--- src/rtl/stream_min_max_if.sv ---
// Handshake bundle for stream_min_max: beat stream in, min/max result out.
interface stream_min_max_if #(
   parameter int N    = 8,
   parameter int IDXW = 8
);
   logic            in_valid;
   logic            in_ready;
   logic [N-1:0]    in_data;
   logic            in_last;
   logic            out_valid;
   logic            out_ready;
   logic [N-1:0]    out_min;
   logic [N-1:0]    out_max;
   logic [IDXW-1:0] out_min_idx;
   logic [IDXW-1:0] out_max_idx;
   logic [IDXW-1:0] out_count;
   logic            out_ovf;

   modport master (
      output in_valid, in_data, in_last, out_ready,
      input  in_ready, out_valid, out_min, out_max,
      input  out_min_idx, out_max_idx, out_count, out_ovf
   );

   modport slave (
      input  in_valid, in_data, in_last, out_ready,
      output in_ready, out_valid, out_min, out_max,
      output out_min_idx, out_max_idx, out_count, out_ovf
   );
endinterface

--- src/rtl/stream_min_max.sv ---
// Per-packet min/max/index/count tracker over a valid/ready beat stream.
// Define STREAM_MIN_MAX_SIGNED_EN for two's-complement compares.
module stream_min_max #(
   parameter int N    = 8,
   parameter int IDXW = 8
) (
   input logic             clk,
   input logic             rst,
   stream_min_max_if.slave bus_io
);
   typedef enum logic [1:0] {
      IDLE,
      ACCUM,
      HOLD
   } state_e;

   localparam logic [IDXW-1:0] CMAX = '1;
   localparam logic [IDXW-1:0] ONE  = IDXW'(1);

   // Flipping the sign bit maps signed order onto unsigned order.
`ifdef STREAM_MIN_MAX_SIGNED_EN
   localparam logic [N-1:0] FLIP = {1'b1, {(N-1){1'b0}}};
`else
   localparam logic [N-1:0] FLIP = '0;
`endif

   state_e          state_q, state_d;
   logic            rdy_q;
   logic [N-1:0]    min_q, min_d;
   logic [N-1:0]    max_q, max_d;
   logic [IDXW-1:0] min_idx_q, min_idx_d;
   logic [IDXW-1:0] max_idx_q, max_idx_d;
   logic [IDXW-1:0] cnt_q, cnt_d;
   logic            ovf_q, ovf_d;

   logic            in_ready;
   logic            out_valid;
   logic            acc;
   logic            lt_min;
   logic            gt_max;
   logic            sat;
   logic [N-1:0]    key_in;
   logic [N-1:0]    key_min;
   logic [N-1:0]    key_max;

   function automatic logic nib_lt(
      input logic [N-1:0] a,
      input logic [N-1:0] b
   );
      logic done;
      logic res;
      done = 1'b0;
      res  = 1'b0;
      for (int k = N/4 - 1; k >= 0; k--) begin
         if (!done && (a[4*k +: 4] != b[4*k +: 4])) begin
            res  = a[4*k +: 4] < b[4*k +: 4];
            done = 1'b1;
         end
      end
      return res;
   endfunction

   always_ff @(posedge clk or posedge rst) begin
      if (rst) begin
         state_q <= IDLE;
      end else begin
         state_q <= state_d;
      end
   end

   always_comb begin
      state_d = state_q;
      unique case (state_q)
         IDLE: begin
            if (acc) begin
               state_d = bus_io.in_last ? HOLD : ACCUM;
            end
         end
         ACCUM: begin
            if (acc && bus_io.in_last) begin
               state_d = HOLD;
            end
         end
         HOLD: begin
            if (bus_io.out_ready) begin
               state_d = IDLE;
            end
         end
         default: state_d = IDLE;
      endcase
   end

   always_comb begin
      in_ready  = 1'b0;
      out_valid = 1'b0;
      unique case (state_q)
         IDLE, ACCUM: in_ready = rdy_q;
         HOLD:        out_valid = 1'b1;
         default:     in_ready = 1'b0;
      endcase
   end

   assign acc     = bus_io.in_valid & in_ready;
   assign key_in  = bus_io.in_data ^ FLIP;
   assign key_min = min_q ^ FLIP;
   assign key_max = max_q ^ FLIP;
   assign lt_min  = nib_lt(key_in, key_min);
   assign gt_max  = nib_lt(key_max, key_in);
   assign sat     = (cnt_q == CMAX);

   // Index of a beat is the pre-increment count, so it clamps with it.
   always_comb begin
      min_d     = min_q;
      max_d     = max_q;
      min_idx_d = min_idx_q;
      max_idx_d = max_idx_q;
      cnt_d     = cnt_q;
      ovf_d     = ovf_q;
      if (acc) begin
         if (state_q == IDLE) begin
            min_d     = bus_io.in_data;
            max_d     = bus_io.in_data;
            min_idx_d = '0;
            max_idx_d = '0;
            cnt_d     = ONE;
            ovf_d     = 1'b0;
         end else begin
            if (lt_min) begin
               min_d     = bus_io.in_data;
               min_idx_d = cnt_q;
            end
            if (gt_max) begin
               max_d     = bus_io.in_data;
               max_idx_d = cnt_q;
            end
            if (sat) begin
               ovf_d = 1'b1;
            end else begin
               cnt_d = cnt_q + ONE;
            end
         end
      end
   end

   always_ff @(posedge clk or posedge rst) begin
      if (rst) begin
         rdy_q     <= 1'b0;
         min_q     <= '0;
         max_q     <= '0;
         min_idx_q <= '0;
         max_idx_q <= '0;
         cnt_q     <= '0;
         ovf_q     <= 1'b0;
      end else begin
         rdy_q     <= 1'b1;
         min_q     <= min_d;
         max_q     <= max_d;
         min_idx_q <= min_idx_d;
         max_idx_q <= max_idx_d;
         cnt_q     <= cnt_d;
         ovf_q     <= ovf_d;
      end
   end

   assign bus_io.in_ready    = in_ready;
   assign bus_io.out_valid   = out_valid;
   assign bus_io.out_min     = min_q;
   assign bus_io.out_max     = max_q;
   assign bus_io.out_min_idx = min_idx_q;
   assign bus_io.out_max_idx = max_idx_q;
   assign bus_io.out_count   = cnt_q;
   assign bus_io.out_ovf     = ovf_q;
endmodule

--- src/flat_wrapper.sv ---
// flat-port wrapper written by rule: the top's interface ports become plain ports
module stream_min_max_flat 
#(
   parameter int N    = 8,
   parameter int IDXW = 8
)
  (clk, rst, bus_io_in_valid, bus_io_in_data, bus_io_in_last, bus_io_out_ready, bus_io_in_ready, bus_io_out_valid, bus_io_out_min, bus_io_out_max, bus_io_out_min_idx, bus_io_out_max_idx, bus_io_out_count, bus_io_out_ovf);
  stream_min_max_if #(.N(N), .IDXW(IDXW)) bus_io_i ();
  input logic clk;
  input logic rst;
  input wire logic [$bits(bus_io_i.in_valid)-1:0] bus_io_in_valid;
  input wire logic [$bits(bus_io_i.in_data)-1:0] bus_io_in_data;
  input wire logic [$bits(bus_io_i.in_last)-1:0] bus_io_in_last;
  input wire logic [$bits(bus_io_i.out_ready)-1:0] bus_io_out_ready;
  output wire logic [$bits(bus_io_i.in_ready)-1:0] bus_io_in_ready;
  output wire logic [$bits(bus_io_i.out_valid)-1:0] bus_io_out_valid;
  output wire logic [$bits(bus_io_i.out_min)-1:0] bus_io_out_min;
  output wire logic [$bits(bus_io_i.out_max)-1:0] bus_io_out_max;
  output wire logic [$bits(bus_io_i.out_min_idx)-1:0] bus_io_out_min_idx;
  output wire logic [$bits(bus_io_i.out_max_idx)-1:0] bus_io_out_max_idx;
  output wire logic [$bits(bus_io_i.out_count)-1:0] bus_io_out_count;
  output wire logic [$bits(bus_io_i.out_ovf)-1:0] bus_io_out_ovf;
  assign bus_io_i.in_valid = bus_io_in_valid;
  assign bus_io_i.in_data = bus_io_in_data;
  assign bus_io_i.in_last = bus_io_in_last;
  assign bus_io_i.out_ready = bus_io_out_ready;
  assign bus_io_in_ready = bus_io_i.in_ready;
  assign bus_io_out_valid = bus_io_i.out_valid;
  assign bus_io_out_min = bus_io_i.out_min;
  assign bus_io_out_max = bus_io_i.out_max;
  assign bus_io_out_min_idx = bus_io_i.out_min_idx;
  assign bus_io_out_max_idx = bus_io_i.out_max_idx;
  assign bus_io_out_count = bus_io_i.out_count;
  assign bus_io_out_ovf = bus_io_i.out_ovf;
  stream_min_max #(.N(N), .IDXW(IDXW)) u_core (.clk(clk), .rst(rst), .bus_io(bus_io_i));
endmodule
--- config.mk ---
export PLATFORM = ihp-sg13g2
export DESIGN_NAME = stream_min_max_flat
export DESIGN_NICKNAME = d
export VERILOG_FILES = /design/src/rtl/stream_min_max_if.sv /design/src/rtl/stream_min_max.sv /design/src/flat_wrapper.sv
export SDC_FILE = /design/constraint.sdc
export NUM_CORES = 1
export LEC_CHECK = 0
export BUFFER_PORTS_ARGS = -buffer_cell sg13g2_buf_2
export CAP_MARGIN = 30
export CELL_PAD_IN_SITES_DETAIL_PLACEMENT = 1
export CELL_PAD_IN_SITES_GLOBAL_PLACEMENT = 1
export CORE_MARGIN = 20
export CORE_UTILIZATION = 46
export DETAILED_ROUTE_END_ITERATION = 10
export HOLD_SLACK_MARGIN = 0.15
export PLACE_DENSITY = 0.9
export RECOVER_POWER = 25
export SYNTH_ARGS = -nofsm -noshare
export SYNTH_HDL_FRONTEND = slang
export SYNTH_SLANG_ARGS = --single-unit
--- constraint.sdc ---
create_clock -name clk -period 2 [get_ports clk]
set_input_delay 0.3 -clock clk [delete_from_list [all_inputs] [get_ports clk]]
set_output_delay 0.3 -clock clk [all_outputs]
set_load 0.01 [all_outputs]
==> flow_summary.ini, run 1 <==
[cts]
worstSkewPairLatency_ps = 230
path_clk_slew_ps = 50
cts-resized-gates = 0
cts_root_buffer = buf_4
clkSinkCount = 44
postCtsSetupBuffers = 0
h-tree-depth = 3
cts_tree = done
max-clock-path-buffers = 2
ctsHoldBuffers = 0
cts_buffers = 9

[power]
p_leak_nw = 205
power.internal_mw = 1.82
comb_power_share_pct = 21.5
powerDensity_nw_per_um2 = 526
peakVddDrop_mv = 3.19
p_clk_share_pct = 15.4
sequentialPowerShare_pct = 63.1
power_switching_mw = 0.556
swShare_pct = 23.3

[hold_path]
worst_hold_path_type = input port to flip-flop

[critical_path]
r2r_slack_ps = 670
cpPeakStageDelay_ps = 250
start_kind = flip-flop
required_ps = 2120
slowest_stage = nand2_1
worstPathArrival_ps = 1440
crit_path_end_kind = flip-flop
crit_type = flip-flop to flip-flop
path_cells = nor2b_1, nand2_1, a21o_1, nor2_2, mux2_1
crit_path_max_fanout = 8

[finish]
num-nets-final = 306
multi_input_area_um2 = 1500
area_delta_synth_final_pct = 17.6
final_layout_size_suffix_gt1_share_pct = 19.3
diodes = 0
n_fill_cell = 545
seqCellArea_um2 = 2160

[detailed_routing]
wl_metal4_um = 89
vias = 1778
vias_per_cell = 6.03
dr.pass1.iters = 4
wl_metal3_mm = 3.41
ant_nets = 0
metal2Wirelength_mm = 4.52
post-route-drc-count = 0
drt_iter0_markers = 113
wire_per_inst_um = 27.2
routed_wl_mm = 8.03

[synth]
synth-seq-cells = 44
seq_area_frac_synth_pct = 56.0
syn_area_per_cell_um2 = 17.6
synth_top_area_share_pct = 56.0
syn_nets = 232
ys_types = 28
synth_top_area_cell = dfrbpq_1
syn-instance-count = 219
yosysWarnings = 1
ys_top_cells_by_area = dfrbpq_1 56%, o21ai_1 11%, mux2_1 7.5%, inv_1 3.4%, nand2b_1 2.6%
netlist_area_um2 = 3850

[floorplan]
core.rowCount = 23
fp.dieH_um = 131
initial_core_util_pct = 48.6
die_w_um = 131
core-area_um2 = 7930
n_tap_cell = 0
ioPinCount = 56
dieArea_um2 = 17300

[job]
drv_cap = 0

[sta]
setup-tns-final_ps = 0
rsz0062_at_grt = false
clock-skew-final_ps = 4.62
min_period_ps = 1330
setup_viol = 0
drv_fanout = 0
holdWs_ps = 212
relSlewSlack_pct = 88.5
report.final.hold_viol_count = 0
fmax_mhz = 753
worst_slew_pin_slew_ps = 289
drv_slew = 0
min_period_over_period_pct = 66.4

[global_route]
grt_max_degree = 9
grt_pass1_wl_mm = 12.7
grt_pass1_vias = 1926
antenna_found_initial = 0
grt_overflow_total = 0
grt_util_all_layers_pct = 6.68

[place]
io_buffers = 55
place_hpwl_mm = 6.48
place.gp.congestion = 0.499

[status]
status = finished clean
-- kinds of logic (layout without fill, tap and decap cells) --
kind of cell | after synthesis | count (layout) | synth area share, %
AO/OA/AOI/OAI | 64 | 64 | 16.5
AND/OR/NAND/NOR | 62 | 62 | 14.3
flip-flops | 44 | 44 | 56.0
buffers and inverters | 31 | 107 | 4.95
multiplexers | 17 | 17 | 8.06
other | 1 | 1 | 0.189
-- cell usage in the layout, fill, tap and decap left out, types with 7 or more instances in the layout --
| master | instances |
|---|---|
| mux2_1 | 16 |
| buf_1 | 27 |
| nand2_1 | 8 |
| inv_1 | 28 |
| dfrbpq_1 | 44 |
| buf_4 | 9 |
| nor2_1 | 13 |
| nand2b_1 | 11 |
| buf_2 | 43 |
| and2_1 | 7 |
| o21ai_1 | 45 |
| nor2b_1 | 10 |
-- stage by stage --
stage | util [%] | cell area (µm²) | power [mW] | instances | setup WS, ps
finish | 57.1 | 4530 | 2.38 | 295 | 671
global route | 57.1 | 4530 | 2.50 | 295 | 552
CTS | 57.4 | 4550 | 2.40 | 295 | 658
detailed placement | 55.5 | 4400 | 2.04 | 282 | 527
global placement | 55.5 | 4400 | 2.02 | 282 | 586
floorplan | - | 3850 | 1.80 | 219 | 705
-- area by class of cell --
cell class,count,share of cell area [%]
Timing Repair Buffer,70,12.9
Clock buffer,9,2.88
Inverter,24,2.88
Multi-Input combinational cell,143,33.1
Clock inverter,4,0.481
Tie cell,1,0.160
Sequential cell,44,47.6
-- metal layers --
metal / part of all wire, % / vias up / GRT usage [%]
Metal2: 56 / 816 / 17.8
Metal1: - / 935 / -
Metal3: 42 / 21 / 9.96
Metal4: 1.1 / 6 / 0
Metal5: 0.14 / - / 0
-- cells in the mapped netlist, drive strengths merged --
master  count
nand4       1
tiehi       1
a221oi      6
or2         3
nand3       1
a21o        3
and2        7
inv        24
nand2b     11
o21ai      45
nor2b      10
buf         7
mux2       17
and4        1
nand3b      1
a22oi       6
nand2       8
nor3        3
a21oi       4
dfrbpq     44
and3        1
nor2       15
-- power groups by stage --
| stage | Combinational [mW] | Sequential (mW) | Clock [mW] |
|---|---|---|---|
| 6_report | 0.512 | 1.50 | 0.366 |
| 5_1_grt | 0.569 | 1.52 | 0.408 |
| 4_1_cts | 0.523 | 1.50 | 0.375 |
| 3_5_place_dp | 0.522 | 1.52 | 0 |
| 3_3_place_gp | 0.502 | 1.51 | 0 |
| 2_1_floorplan | 0.277 | 1.53 | 0 |
-- final timing paths --
check / from / to / cells past startpoint
max in group asynchronous: rst / u_core.bus_io.out_min_idx[6] / 4
setup reg to reg: u_core.state_q[1] / u_core.bus_io.out_max[5] / 5
setup / recovery: u_core.state_q[1] / u_core.bus_io.out_max[5] / 5
hold reg to reg: u_core.bus_io.out_max_idx[2] / u_core.bus_io.out_max_idx[2] / 2
min in group asynchronous: rst / u_core.bus_io.out_min[7] / 2
hold / removal: bus_io_in_last / u_core.state_q[0] / 2
-- registers in the layout, indices dropped and copies added, names as in the netlist --
name and flops:
u_core.bus_io.out_count 8, u_core.bus_io.out_max 8, u_core.bus_io.out_max_idx 8, u_core.bus_io.out_min 8
u_core.bus_io.out_min_idx 8, u_core.state_q 2, u_core.bus_io.out_ovf 1, u_core.rdy_q 1
-- critical path, delay by kind of cell (launching register included) --
kind / cells / cell delay [ps]
flops: 1 / 210
compound gates: 1 / 210
simple gates: 3 / 580
mux: 1 / 220
Power figures use the tool's default switching activity.
==> run 2, diff against run 1 <==
--- a/config.mk
+++ b/config.mk
@@ -10,10 +10,10 @@
 export CELL_PAD_IN_SITES_DETAIL_PLACEMENT = 1
 export CELL_PAD_IN_SITES_GLOBAL_PLACEMENT = 1
 export CORE_MARGIN = 20
-export CORE_UTILIZATION = 46
+export CORE_UTILIZATION = 38
 export DETAILED_ROUTE_END_ITERATION = 10
 export HOLD_SLACK_MARGIN = 0.15
-export PLACE_DENSITY = 0.9
+export PLACE_DENSITY = 0.8
 export RECOVER_POWER = 25
 export SYNTH_ARGS = -nofsm -noshare
 export SYNTH_HDL_FRONTEND = slang
==> constraint.sdc (replaced) <==
create_clock -name clk -period 1.1 [get_ports clk]
set_input_delay 0.165 -clock clk [delete_from_list [all_inputs] [get_ports clk]]
set_output_delay 0.165 -clock clk [all_outputs]
set_load 0.01 [all_outputs]
==> run 2 against run 1 <==
The flow now finishes with violations (negative setup slack). Largest power group unchanged. Via count up 11%. Maximum frequency up 12%. Cell count up 20%. Critical endpoint is now u_core.bus_io.out_min[5].
==> flow_summary.ini, run 2 (synthesis results as in run 1) <==
[floorplan]
die_w_um = 141
dieArea_um2 = 19800
ioPinCount = 56
core-area_um2 = 9480
fp.dieH_um = 141
core.rowCount = 25
n_tap_cell = 0
initial_core_util_pct = 40.6

[job]
drv_cap = 0

[critical_path]
crit_path_max_fanout = 3
crit_path_end_kind = flip-flop
crit_path_end = u_core.bus_io.out_min[5]
worstReg2RegStart = u_core.bus_io.out_min[1]
worstPathArrival_ps = 1310
start_kind = flip-flop
r2r_cells = 7
r2r_end = u_core.bus_io.out_min[5]
critPathLaunch = u_core.bus_io.out_min[1]
required_ps = 1220
r2r_slack_ps = -90
crit_type = flip-flop to flip-flop

[finish]
multi_input_area_um2 = 1520
final_cell_mix = 64 x buf_2, 54 x buf_1, 45 x o21ai_1
n_fill_cell = 674
area_delta_synth_final_pct = 33.6
num-nets-final = 362
diodes = 0
final-instance-count-excl-fill = 353
mostFrequentLayoutCell = buf_2
stdcell_area_um2 = 5140
final_layout_size_suffix_gt1_share_pct = 29.2
seqCellArea_um2 = 2170

[detailed_routing]
routed_wl_mm = 9.19
ant_nets = 0
wire_per_inst_um = 26.0
dr.pass1.iters = 4
vias_per_cell = 5.57
drt_iter0_markers = 80
vias = 1966
post-route-drc-count = 0

[sta]
drv_slew = 0
min_period_ps = 1190
drv_fanout = 0
fmax_mhz = 841
clock-skew-final_ps = 7.67
setup_ws_ps = -88.7
rsz0062_at_grt = true
report.final.hold_viol_count = 0
min_period_over_period_pct = 108
setup_viol = 24
worst_slew_pin_slew_ps = 233
setup-tns-final_ps = -1350
relSlewSlack_pct = 90.7
holdWs_ps = 217

[global_route]
grt_max_degree = 9
metal4_usage_pct = 0.215
top_usage_layer = Metal2
antenna_found_initial = 0
grt_util_all_layers_pct = 6.46
grt.metal3_usage_pct = 9.28
grt_pass1_vias = 2129
grt_overflow_total = 0
grt_pass1_wl_mm = 14.0
grtUsagemetal2_pct = 17.4

[power]
peakVddDrop_mv = 5.13
powerDensity_nw_per_um2 = 904
power.internal_mw = 3.53
power_switching_mw = 1.12
totalPowerFinal_mw = 4.65
p_leak_nw = 261
comb_power_share_pct = 26.5
p_clk_share_pct = 15.3
swShare_pct = 24.1
sequentialPowerShare_pct = 58.2

[cts]
cts_buffers = 9
cts_root_buffer = buf_4
path_clk_slew_ps = 50
cts_tree = done
worstSkewPairLatency_ps = 230
clkSinkCount = 44
h-tree-depth = 3
max-clock-path-buffers = 2

[place]
dpl.cell_count = 330
place_hpwl_mm = 7.24
place.gp.congestion = 0.483
dpl_cell_area_um2 = 4820
io_buffers = 55

[hold_path]
hold_start = bus_io_in_data[6]
worst_hold_path_type = input port to flip-flop

[status]
violations = negative setup slack
status = finished with violations
[run 2: power groups by stage]
stage	clock network, mW	registers (mW)	logic [mW]
2_1_floorplan	0	2.79	0.507
3_3_place_gp	0	2.71	1.14
3_5_place_dp	0	2.72	1.19
4_1_cts	0.729	2.70	1.24
5_1_grt	0.792	2.73	1.36
6_report	0.711	2.71	1.23
[run 2: how the worst min path moves through the flow]
stage                                          end  slack (ps)  cells past startpoint
after CTS                 u_core.bus_io.out_min[1]         150                      2
after global routing      u_core.bus_io.out_max[1]         210                      3
after detailed placement     u_core.bus_io.out_ovf         280                      2
after floorplan                  u_core.state_q[0]         250                      1
after global placement       u_core.bus_io.out_ovf         280                      2
final                     u_core.bus_io.out_max[6]         220                      3
[run 2: cell type report]
class / count / share of cell area (%)
Clock buffer: 11 / 2.82
Clock inverter: 4 / 0.423
Inverter: 24 / 2.61
Multi-Input combinational cell: 143 / 29.6
Sequential cell: 44 / 42.3
Tie cell: 1 / 0.141
Timing Repair Buffer: 126 / 22.1
[run 2: per-stage QoR]
| stage | setup slack (ps) | util, % |
|---|---|---|
| floorplan | -106 | - |
| global placement | -172 | 50.9 |
| detailed placement | -230 | 50.9 |
| CTS | -45.8 | 54.1 |
| global route | -147 | 54.3 |
| finish | -88.7 | 54.3 |
[run 2: what timing repair did]
| item | 4_1_cts | 5_1_grt |
|---|---|---|
| endpoints found under the hold margin | 3 | 1 |
| setup buffers | 6 | 0 |
| hold buffers | 3 | 1 |
| endpoints found under the setup margin | 30 | 35 |
| resized for setup | 10 | 7 |
| pin swaps | 6 | 10 |
[run 2: metal layers]
layer	wire, µm	vias to the layer above
Metal1	-	1046
Metal4	150	0
Metal3	3730	33
Metal2	5310	887
Metal5	0	-
[run 2: worst max-delay path, cell delays in order, from the launching register on]
cell      delay, ps
dfrbpq_2        190
nor2b_1          80
o21ai_1         110
o21ai_1         120
a221oi_1        240
nor2_2          100
buf_2           110
mux2_1          140
==> run 3, diff against run 2 <==
--- a/config.mk
+++ b/config.mk
@@ -9,6 +9,7 @@
 export CAP_MARGIN = 30
 export CELL_PAD_IN_SITES_DETAIL_PLACEMENT = 1
 export CELL_PAD_IN_SITES_GLOBAL_PLACEMENT = 1
+export CORE_ASPECT_RATIO = 1.75
 export CORE_MARGIN = 20
 export CORE_UTILIZATION = 38
 export DETAILED_ROUTE_END_ITERATION = 10
@@ -18,3 +19,4 @@
 export SYNTH_ARGS = -nofsm -noshare
 export SYNTH_HDL_FRONTEND = slang
 export SYNTH_SLANG_ARGS = --single-unit
+export TNS_END_PERCENT = 50
==> run 3 against run 2 <==
The run still ends with negative setup slack unresolved. Die area rose by 1.6%. Routed wire length rose by 3.3%. Worst setup slack improved by 16 ps.
==> flow_summary.ini, run 3 (synthesis results as in run 1) <==
[floorplan]
core.rowCount = 34
ioPinCount = 56
initial_core_util_pct = 39.5
die_w_um = 116
dieArea_um2 = 20100
core-area_um2 = 9750
n_tap_cell = 0
fp.dieH_um = 173

[cts]
clkSinkCount = 44
cts_tree = done
cts_root_buffer = buf_4
max-clock-path-buffers = 2
h-tree-depth = 3
path_clk_slew_ps = 50
worstSkewPairLatency_ps = 240
cts_buffers = 9

[sta]
holdWs_ps = 220
drv_fanout = 0
fmax_mhz = 852
clock-skew-final_ps = 7.61
setup-tns-final_ps = -1420
report.final.hold_viol_count = 0
drv_slew = 0
relSlewSlack_pct = 91.0
worst_slew_pin_slew_ps = 225
min_period_ps = 1170
min_period_over_period_pct = 107
setup_viol = 30
setup_ws_ps = -73.1
rsz0062_at_grt = true

[finish]
diodes = 0
mostFrequentLayoutCell = buf_2
num-nets-final = 366
area_delta_synth_final_pct = 34.1
stdcell_area_um2 = 5160
final_cell_mix = 62 x buf_2, 61 x buf_1, 45 x o21ai_1
final_layout_size_suffix_gt1_share_pct = 27.9

[status]
violations = negative setup slack
status = finished with violations

[power]
totalPowerFinal_mw = 4.67
peakVddDrop_mv = 4.23
p_leak_nw = 278
powerDensity_nw_per_um2 = 905

[place]
place.gp.congestion = 0.541
dpl_cell_area_um2 = 4830
io_buffers = 55
place_hpwl_mm = 7.52

[global_route]
grt_pass1_wl_mm = 14.9
grt_max_degree = 9
grt_overflow_total = 0
grt_pass1_vias = 2156
antenna_found_initial = 0
grt_util_all_layers_pct = 6.74

[detailed_routing]
drt_iter0_markers = 99
vias = 2059
vias_per_cell = 5.75
routed_wl_mm = 9.50
wire_per_inst_um = 26.5
dr.pass1.iters = 4
ant_nets = 0
post-route-drc-count = 0

[hold_path]
worst_hold_path_type = input port to flip-flop

[critical_path]
start_kind = flip-flop
required_ps = 1210
crit_path_max_fanout = 3
r2r_slack_ps = -70
crit_path_end_kind = flip-flop
crit_type = flip-flop to flip-flop
worstPathArrival_ps = 1290

[job]
drv_cap = 0
[run 3: through the flow]
stage | util (%) | cells | setup WS (ps)
floorplan | - | 219 | -106
global placement | 49.6 | 331 | -162
detailed placement | 49.6 | 331 | -189
CTS | 52.6 | 356 | -39.1
global route | 53.0 | 358 | -184
finish | 53.0 | 358 | -73.1
[run 3: report_power, final]
group / total (mW) / switching (mW) / internal [mW]
Sequential: 2.70 / 0.125 / 2.58
Clock: 0.721 / 0.378 / 0.342
Combinational: 1.25 / 0.629 / 0.619
Total: 4.67 / 1.13 / 3.54
[run 3: layout make-up]
class | instances | area (µm²)
Inverter | 24 | 134
Tie cell | 1 | 7.26
Multi-Input combinational cell | 143 | 1520
Fill cell | 691 | 4580
Clock inverter | 4 | 21.8
Timing Repair Buffer | 130 | 1150
Clock buffer | 12 | 152
Sequential cell | 44 | 2170
[run 3: worst paths after layout]
| kind | from | end | cells after the start |
|---|---|---|---|
| setup / recovery | u_core.bus_io.out_min[6] | u_core.bus_io.out_min[0] | 8 |
| hold / removal | bus_io_in_data[7] | u_core.bus_io.out_min[7] | 4 |
| setup reg to reg | u_core.bus_io.out_min[6] | u_core.bus_io.out_min[0] | 8 |
| hold reg to reg | u_core.bus_io.out_ovf | u_core.bus_io.out_ovf | 2 |
| max in group asynchronous | rst | u_core.bus_io.out_min[3] | 4 |
| min in group asynchronous | rst | u_core.bus_io.out_count[1] | 2 |
[run 3: timing repair]
| item | 4_1_cts | 5_1_grt |
|---|---|---|
| resized for setup | 6 | 9 |
| setup buffers | 6 | 2 |
| hold buffers | 3 | 0 |
| hold endpoints to repair | 3 | 0 |
| setup endpoints to repair | 30 | 36 |
| pin swaps | 6 | 10 |
[run 3: per-layer routing]
layer | track usage (%) | vias to the layer above | wire, µm
Metal1 | - | 1061 | -
Metal2 | 19.8 | 977 | 5940
Metal3 | 8.63 | 21 | 3500
Metal4 | 0 | 0 | 55
Metal5 | 0 | - | 0
[run 3: critical path: stages, from the launching register on]
cell      delay, ps
dfrbpq_2        210
buf_2           100
nand2b_1         60
o21ai_1         140
or2_1           110
a221oi_1         60
nor2_2           90
buf_2           110
mux2_2          180
